[config.mk]
export PLATFORM = asap7
export DESIGN_NAME = toll_lane_ctrl
export DESIGN_NICKNAME = d
export VERILOG_FILES = /design/src/rtl/toll_lane_ctrl.sv
export SDC_FILE = /design/constraint.sdc
export NUM_CORES = 1
export LEC_CHECK = 0
export ABC_AREA = 0
export BUFFER_PORTS_ARGS = -buffer_cell BUFx2_ASAP7_75t_R
export CELL_PAD_IN_SITES_DETAIL_PLACEMENT = 0
export CELL_PAD_IN_SITES_GLOBAL_PLACEMENT = 1
export CORE_ASPECT_RATIO = 1.25
export CORE_UTILIZATION = 41
export CORNER = BC
export CTS_BUF_LIST = BUFx16f_ASAP7_75t_R
export DETAILED_ROUTE_END_ITERATION = 7
export MAX_ROUTING_LAYER = M5
export PLACE_DENSITY_LB_ADDON = 0.1
export REMOVE_ABC_BUFFERS = 1
export SLEW_MARGIN = 20
export SYNTH_ARGS = -nofsm -noshare
export SYNTH_HDL_FRONTEND = slang
export SYNTH_SLANG_ARGS = --single-unit
[constraint.sdc]
# times in ps, capacitances in fF
create_clock -name clk -period 240 [get_ports clk]
set_input_delay 72 -clock clk [delete_from_list [all_inputs] [get_ports clk]]
set_output_delay 72 -clock clk [all_outputs]
set_load 2 [all_outputs]
[src/rtl/toll_lane_ctrl.sv]
// Toll-lane sequencer: car detect -> hi-pass card read -> charge -> gate, with evasion/blacklist alarm.
// Optional vehicle/revenue statistics are built when TOLL_LANE_STATS_EN is defined.
module toll_lane_ctrl #(
   parameter int BASE_FEE    = 20,
   parameter int TIMEOUT     = 16,
   parameter int GATE_CYCLES = 8,
   parameter int VIOL_CYCLES = 4
) (
   input  logic        clk,
   input  logic        rst,
   input  logic        car_sync,
   input  logic [3:0]  hipass_sync,
   input  logic        force_open,
   output logic [1:0]  en,
   output logic        gate_open,
   output logic [7:0]  fee,
   output logic        charge_valid,
   output logic        violation,
   output logic        busy
`ifdef TOLL_LANE_STATS_EN
   ,
   output logic [7:0]  veh_count,
   output logic [15:0] revenue
`endif
);

   localparam int MAX_TG = (TIMEOUT > GATE_CYCLES) ? TIMEOUT : GATE_CYCLES;
   localparam int MAX_C  = (MAX_TG > VIOL_CYCLES) ? MAX_TG : VIOL_CYCLES;
   localparam int CNT_W  = $clog2(MAX_C + 1);

   localparam logic [CNT_W-1:0] TO_LD   = CNT_W'(TIMEOUT);
   localparam logic [CNT_W-1:0] GATE_LD = CNT_W'(GATE_CYCLES);
   localparam logic [CNT_W-1:0] VIOL_LD = CNT_W'(VIOL_CYCLES);
   localparam logic [CNT_W-1:0] CNT_ONE = CNT_W'(1);
   localparam logic [9:0]       BASE10  = 10'(BASE_FEE);

   localparam logic [1:0] EN_CAR    = 2'b01;
   localparam logic [1:0] EN_HIPASS = 2'b10;
   localparam logic [1:0] EN_OFF    = 2'b00;

   typedef enum logic [2:0] {
      ST_IDLE   = 3'd0,
      ST_HIPASS = 3'd1,
      ST_CHARGE = 3'd2,
      ST_GATE   = 3'd3,
      ST_VIOL   = 3'd4
   } state_t;

   state_t           state_r;
   logic [CNT_W-1:0] cnt_r;
   logic [1:0]       en_r;
   logic             gate_r;
   logic [7:0]       fee_r;
   logic             charge_valid_r;
   logic             viol_r;
   logic             busy_r;

   // Fee is evaluated from the card code at the read edge so it is valid together with charge_valid
   function automatic logic [7:0] calc_fee(input logic [3:0] code);
      logic [9:0] raw;
      logic [7:0] sat;
      raw = (BASE10 * {8'd0, code[3:2]}) + BASE10;
      sat = (raw > 10'd255) ? 8'hFF : raw[7:0];
      case (code[1:0])
         2'b00:   calc_fee = sat;
         2'b01:   calc_fee = {1'b0, sat[7:1]};
         2'b10:   calc_fee = 8'd0;
         2'b11:   calc_fee = {2'b00, sat[7:2]};
         default: calc_fee = sat;
      endcase
   endfunction

   // Lane FSM: state, shared cycle counter and every registered output
   always_ff @(posedge clk or negedge rst) begin
      if (!rst) begin
         state_r        <= ST_IDLE;
         cnt_r          <= '0;
         en_r           <= EN_CAR;
         gate_r         <= 1'b0;
         fee_r          <= 8'd0;
         charge_valid_r <= 1'b0;
         viol_r         <= 1'b0;
         busy_r         <= 1'b0;
      end else begin
         charge_valid_r <= 1'b0;
         if (force_open) begin
            state_r <= ST_GATE;
            cnt_r   <= GATE_LD;
            en_r    <= EN_OFF;
            gate_r  <= 1'b1;
            viol_r  <= 1'b0;
            busy_r  <= 1'b1;
         end else begin
            case (state_r)
               ST_IDLE: begin
                  if (car_sync) begin
                     state_r <= ST_HIPASS;
                     cnt_r   <= TO_LD;
                     en_r    <= EN_HIPASS;
                     busy_r  <= 1'b1;
                  end else begin
                     state_r <= ST_IDLE;
                  end
               end
               ST_HIPASS: begin
                  // A valid read beats an expiring counter; the blacklist code beats both
                  if (hipass_sync == 4'b1111) begin
                     state_r <= ST_VIOL;
                     cnt_r   <= VIOL_LD;
                     en_r    <= EN_OFF;
                     viol_r  <= 1'b1;
                  end else if (hipass_sync != 4'b0000) begin
                     state_r        <= ST_CHARGE;
                     en_r           <= EN_OFF;
                     fee_r          <= calc_fee(hipass_sync);
                     charge_valid_r <= 1'b1;
                  end else if (cnt_r == CNT_ONE) begin
                     state_r <= ST_VIOL;
                     cnt_r   <= VIOL_LD;
                     en_r    <= EN_OFF;
                     viol_r  <= 1'b1;
                  end else begin
                     cnt_r <= cnt_r - CNT_ONE;
                  end
               end
               ST_CHARGE: begin
                  state_r <= ST_GATE;
                  cnt_r   <= GATE_LD;
                  gate_r  <= 1'b1;
               end
               ST_GATE: begin
                  if (cnt_r == CNT_ONE) begin
                     state_r <= ST_IDLE;
                     cnt_r   <= '0;
                     en_r    <= EN_CAR;
                     gate_r  <= 1'b0;
                     busy_r  <= 1'b0;
                  end else begin
                     cnt_r <= cnt_r - CNT_ONE;
                  end
               end
               ST_VIOL: begin
                  if (cnt_r == CNT_ONE) begin
                     state_r <= ST_IDLE;
                     cnt_r   <= '0;
                     en_r    <= EN_CAR;
                     viol_r  <= 1'b0;
                     busy_r  <= 1'b0;
                  end else begin
                     cnt_r <= cnt_r - CNT_ONE;
                  end
               end
               default: begin
                  state_r <= ST_IDLE;
                  cnt_r   <= '0;
                  en_r    <= EN_CAR;
                  gate_r  <= 1'b0;
                  viol_r  <= 1'b0;
                  busy_r  <= 1'b0;
               end
            endcase
         end
      end
   end

   assign en           = en_r;
   assign gate_open    = gate_r;
   assign fee          = fee_r;
   assign charge_valid = charge_valid_r;
   assign violation    = viol_r;
   assign busy         = busy_r;

`ifdef TOLL_LANE_STATS_EN
   logic [7:0]  veh_count_r;
   logic [15:0] revenue_r;
   logic [16:0] rev_sum_s;

   assign rev_sum_s = {1'b0, revenue_r} + {9'd0, fee_r};

   // Statistics advance only on a charge pulse, so forced openings never count
   always_ff @(posedge clk or negedge rst) begin
      if (!rst) begin
         veh_count_r <= 8'd0;
         revenue_r   <= 16'd0;
      end else if (charge_valid_r) begin
         veh_count_r <= veh_count_r + 8'd1;
         revenue_r   <= rev_sum_s[16] ? 16'hFFFF : rev_sum_s[15:0];
      end else begin
         veh_count_r <= veh_count_r;
         revenue_r   <= revenue_r;
      end
   end

   assign veh_count = veh_count_r;
   assign revenue   = revenue_r;
`endif

endmodule

==> results.yml, run 1 <==
status:
  status: "finished clean"
floorplanning:
  die_h_um: 10.1
  core-area_um2: 50.3
  die_area_um2: 85.5
  ioPinCount: 22
  die_x_um: 8.47
  rows: 29
  start_util: 0.427
timing:
  rsz0062_at_grt: "false"
  worst_slack_ps: 33.8
  fmax_mhz: 4850
  setup_viol: 0
  slew_headroom: 0.780
  drv_slew: 0
  finalCriticalPeriod_ps: 206
  finalCritPeriodShare: 0.859
  hold_violations: 0
  tightest_slew_ps: 70.4
  skew_ps: 1.63
  finalSetupTns_ps: 0
routing:
  wl_per_cell_um: 1.52
  routed_wl_um: 410
  avgViaCountPerCell: 5.98
  drtAntennaViolNets: 0
  drt_iter0_drc: 26
  first_pass_iters: 3
  vias: 1609
  drc: 0
power_and_ir_drop:
  internal_power_w: 0.000506
  p_seq_frac: 0.320
  switchingPower_w: 0.000290
  ir_worst_vdd_mv: 5.01
  p_leak_nw: 13.5
  clockPowerShare: 0.210
  p_per_area_nw_per_um2: 30300
  switching_share: 0.364
  p_comb_frac: 0.470
clocking:
  root_buffer: "BUFx16f"
  clockBufferDepth: 2
  clk_latency_ps: 28
  cts_buffers: 3
  cts-hold-fix-buffers: 0
  cts_tree: "done"
  cts.sinks: 21
  postCtsSetupRepairBufs: 0
  post_cts_resized: 0
  cts-htree-levels: 1
  clkSlewWorstSetupHoldPaths_ps: 8
place:
  place.gp.congestion: 0.532
  place_ws_ps: 14.8
  port-buffer-count: 20
  hpwlAfterDp_um: 323
synthesis:
  synth_top_area_frac: 0.371
  syn_inst: 169
  syn_area_um2: 21.5
  yosysTopAreaCell: "DFFASRHQNx1"
  async_flop_share: 1.00
  yosysWarnings: 1
  syn_avg_cell_area_um2: 0.127
  yosys_register_bits: 21
  synth.area.top_cells: "DFFASRHQNx1 (37%), OA21x2 (7.1%), AO21x1 (6.5%)"
  ys.flop_type: "DFFASRHQNx1"
  synth_seq_area_share: 0.371
  netlist-cell-type-count: 38
worst_hold_path:
  hp-class: "register to register"
  hold_depth: 1
cells_and_area:
  area_delta_synth_final_pct: 22.3
  layout.nets: 220
  drive_above_1_share: 0.313
  antennaDiodeCount: 0
  final_cell_mix: "INVx1 (27), DFFASRHQNx1 (21), TIEHIx1 (21)"
  final_common_cell: "INVx1"
global_routing:
  track_usage: 0.0845
  grtUsagem2: 0.133
  overflow: 0
  gr-max-usage-layer: "M3"
  grt_pass1_vias: 1591
  grt.m3_usage: 0.148
  grt_max_degree: 22
  grt_pass1_wl_um: 706
  grt_util_m4: 0.0120
run:
  cap_violations: 0
worst_setup_path:
  path_class: "register to register"
  start_kind: "register"
  worstPathRequired_ps: 263
  cp.arrival_ps: 229
  cp-end-kind: "register"
  path_max_fanout: 8
  rr_worst_depth: 5
## cell families after synthesis
family                     count (synthesis)  synth area share
AOI/OAI and AO/OA                         52             0.270
and+or+nand+nor                           54             0.236
adders and majority gates                  1           0.00611
buffers and inverters                     37            0.0991
other                                      2           0.00407
xor gates and xnor gates                   2            0.0149
DFF                                       21             0.371
## critical path, stage by stage, from the launching register on
cell and delay (ps):
DFFASRHQNx1 61, INVx1 24, OR4x1 41, OA21x2 27, AND2x2 17, AO222x2 28
## worst paths after layout
kind,slack (ps),to,start
max in group asynchronous,155,en[0],rst
min in group asynchronous,53,en[1],rst
hold reg to reg,38,en[1],en[1]
setup reg to reg,34,cnt_r[4],state_r[1]
setup / recovery,34,cnt_r[4],state_r[1]
hold / removal,38,en[1],en[1]
## stage by stage
step	area (um^2)	hold WS, ps	power [W]	std cells	util
2_1_floorplan	21.4	36.9	0.000541	179	-
3_3_place_gp	25.3	38.3	0.000630	265	0.502
3_5_place_dp	25.3	38.4	0.000633	265	0.502
4_1_cts	26.3	38.7	0.000801	269	0.522
5_1_grt	26.3	39.3	0.000824	269	0.522
6_report	26.3	38.4	0.000796	269	0.522
## power groups by stage
stage	Sequential [W]	Combinational [W]	Clock [W]
after global routing	0.000259	0.000393	0.000172
after floorplan	0.000251	0.000290	0
after detailed placement	0.000257	0.000376	0
after global placement	0.000256	0.000374	0
final	0.000255	0.000374	0.000167
after CTS	0.000255	0.000377	0.000169
## layer usage
metal	share of wire	wire, um	vias up
M1	-	-	634
M2	0.36	148	891
M3	0.55	227	69
M4	0.049	20	15
M5	0.032	13	0
M6	0	0	0
M7	0	0	-
## layout make-up
class / instances / area (um^2)
clock buffers: 3 / 0.962
well taps: 58 / 1.69
clock inverters: 1 / 0.0437
repair buffers: 28 / 2.16
flip-flops and latches: 21 / 7.96
multi-input cells: 109 / 11.3
inverters: 27 / 1.20
tie cells: 22 / 0.962
fillers: 305 / 24.0
## flip-flops by register name, summed over array words and instances, names as in the netlist
signal        cells
fee               7
cnt_r             5
state_r           3
en                2
busy              1
charge_valid      1
gate_open         1
violation         1
## synthesized netlist by cell type, drive strengths merged (2+ instances only)
library cell / count
OA211: 3
BUF: 10
DFFASRHQN: 21
NAND2: 14
AND5: 2
INV: 27
OAI21: 8
OR5: 2
AOI211: 2
OR3: 9
AND3: 5
OR2: 4
OR4: 3
AO21: 16
AO22: 2
NOR2: 9
AND2: 4
OA21: 15
Power figures use the tool's default switching activity.
==> inputs of run 2 (changes only) <==
--- a/config.mk
+++ b/config.mk
@@ -16,6 +16,7 @@
 export DETAILED_ROUTE_END_ITERATION = 7
 export MAX_ROUTING_LAYER = M5
 export PLACE_DENSITY_LB_ADDON = 0.1
+export RECOVER_POWER = 100
 export REMOVE_ABC_BUFFERS = 1
 export SLEW_MARGIN = 20
 export SYNTH_ARGS = -nofsm -noshare
==> run 2 against run 1 <==
Worst setup slack worse by 0.53 ps. Core utilization shrank 0.12 points. Clock power about the same. Routed wire length unchanged. Largest power group unchanged. Cell count unchanged. Largest cell class unchanged. Combinational power is essentially flat. Clock skew barely moved. Global-route usage unchanged. Non-clock buffer count unchanged. Design area fell by 0.22%. Critical path depth stayed put.
==> results.yml, run 2 (synthesis results as in run 1) <==
cells_and_area:
  final_cell_mix: "INVx1 (27), BUFx2 (24), DFFASRHQNx1 (21), TIEHIx1 (21), AO21x1 (16)"
  seq_area_um2: 7.96
  antennaDiodeCount: 0
  largest_reg_flops: 7
  finish.instance_area_um2: 26.2
  final_common_cell: "INVx1"
  final_core_util: 0.521
  layout.nets: 220
  multiInputGateArea_um2: 11.3
  n_fill_cell: 309
  area_delta_synth_final_pct: 22.1
  drive_above_1_share: 0.313
timing:
  hold_violations: 0
  finalCritPeriodShare: 0.861
  setup_viol: 0
  rsz0062_at_grt: "false"
  finalSetupTns_ps: 0
  skew_ps: 1.63
  fmax_mhz: 4840
  drv_slew: 0
  tightest_slew_ps: 70.5
  slew_headroom: 0.780
  finalCriticalPeriod_ps: 207
routing:
  drc: 0
  first_pass_iters: 3
  wl_m4_um: 20
  vias: 1609
  routed_wl_um: 410
  dr_wl_m3_um: 227
  wl_m2_um: 148
  drtAntennaViolNets: 0
  wl_per_cell_um: 1.52
  avgViaCountPerCell: 5.98
  drt_iter0_drc: 26
worst_setup_path:
  timing.rr.start: "state_r[1]"
  cp.arrival_ps: 221
  cp-end-kind: "register"
  start_kind: "register"
  worstPathRequired_ps: 254
  path_max_fanout: 8
  r2r_setup_slack_ps: 33
  rr_worst_depth: 5
  path_class: "register to register"
  timing.rr.end: "fee[4]"
worst_hold_path:
  whs_endpoint: "en[1]"
  hold_depth: 1
  min_from: "en[1]"
  hp-class: "register to register"
place:
  hpwlAfterDp_um: 323
  place_area_um2: 25.3
  port-buffer-count: 20
  place.gp.congestion: 0.532
status:
  status: "finished clean"
global_routing:
  track_usage: 0.0845
  overflow: 0
  grt_pass1_wl_um: 706
  grt_pass1_vias: 1591
  grt_max_degree: 22
power_and_ir_drop:
  switchingPower_w: 0.000289
  p_per_area_nw_per_um2: 30200
  switching_share: 0.365
  p_leak_nw: 13.3
  clockPowerShare: 0.211
  ir_worst_vdd_mv: 5.00
  p_comb_frac: 0.468
  p_seq_frac: 0.321
  internal_power_w: 0.000503
run:
  cap_violations: 0
clocking:
  clkSlewWorstSetupHoldPaths_ps: 8
  postCtsSetupRepairBufs: 0
  root_buffer: "BUFx16f"
  post_cts_resized: 0
  cts-hold-fix-buffers: 0
  cts_buffers: 3
  clockBufferDepth: 2
  clk_latency_ps: 28
  cts-htree-levels: 1
  cts.sinks: 21
  cts_tree: "done"
floorplanning:
  die_h_um: 10.1
  start_util: 0.427
  ioPinCount: 22
  die_x_um: 8.47
  rows: 29
  core-area_um2: 50.3
  die_area_um2: 85.5
[run 2: cell types whose count changed in the layout (fill, tap and decap cells not counted)]
cell / before / now
BUFx2: 20 / 24
BUFx3: 8 / 4
[run 2: stage by stage]
| step | instances | setup slack, ps | hold slack, ps | power [W] |
|---|---|---|---|---|
| after CTS | 269 | 34.8 | 38.7 | 0.000801 |
| after floorplan | 179 | 16.2 | 36.9 | 0.000541 |
| final | 269 | 33.2 | 38.4 | 0.000792 |
| after detailed placement | 265 | 14.8 | 38.4 | 0.000633 |
| after global routing | 269 | 26.8 | 39.3 | 0.000820 |
| after global placement | 265 | 15.9 | 38.3 | 0.000630 |
[run 2: cell type report]
type | instances | share of cell area
Clock inverter | 1 | 0.00167
Tie cell | 22 | 0.0367
Tap cell | 58 | 0.0645
Timing Repair Buffer | 28 | 0.0801
Clock buffer | 3 | 0.0367
Sequential cell | 21 | 0.304
Inverter | 27 | 0.0456
Multi-Input combinational cell | 109 | 0.431
[run 2: how the worst max path moves through the flow]
| stage | start | end | cells past startpoint |
|---|---|---|---|
| final | state_r[1] | fee[4] | 5 |
| after global routing | state_r[1] | fee[4] | 5 |
| after global placement | hipass_sync[3] | busy | 6 |
| after CTS | state_r[1] | cnt_r[4] | 5 |
| after detailed placement | hipass_sync[3] | busy | 6 |
| after floorplan | state_r[1] | busy | 5 |
[run 2: worst max-delay path: stages (launching register included)]
cell and delay (ps):
DFFASRHQNx1 60, INVx1 24, OR4x1 41, NOR2x1 18, BUFx2 26, OA21x2 19
[run 2: power groups by stage]
stage               registers [W]  clock network [W]  logic [W]
finish                   0.000255           0.000167   0.000371
detailed placement       0.000257                  0   0.000376
global placement         0.000256                  0   0.000374
floorplan                0.000251                  0   0.000290
global route             0.000259           0.000172   0.000390
CTS                      0.000255           0.000169   0.000377
[run 2: routing by layer]
| layer | vias up | part of all wire | GRT usage |
|---|---|---|---|
| M6 | 0 | 0 | - |
| M2 | 893 | 0.36 | 0.133 |
| M5 | 0 | 0.032 | 0.0188 |
| M3 | 67 | 0.55 | 0.148 |
| M1 | 634 | - | - |
| M4 | 15 | 0.049 | 0.0120 |
| M7 | - | 0 | - |
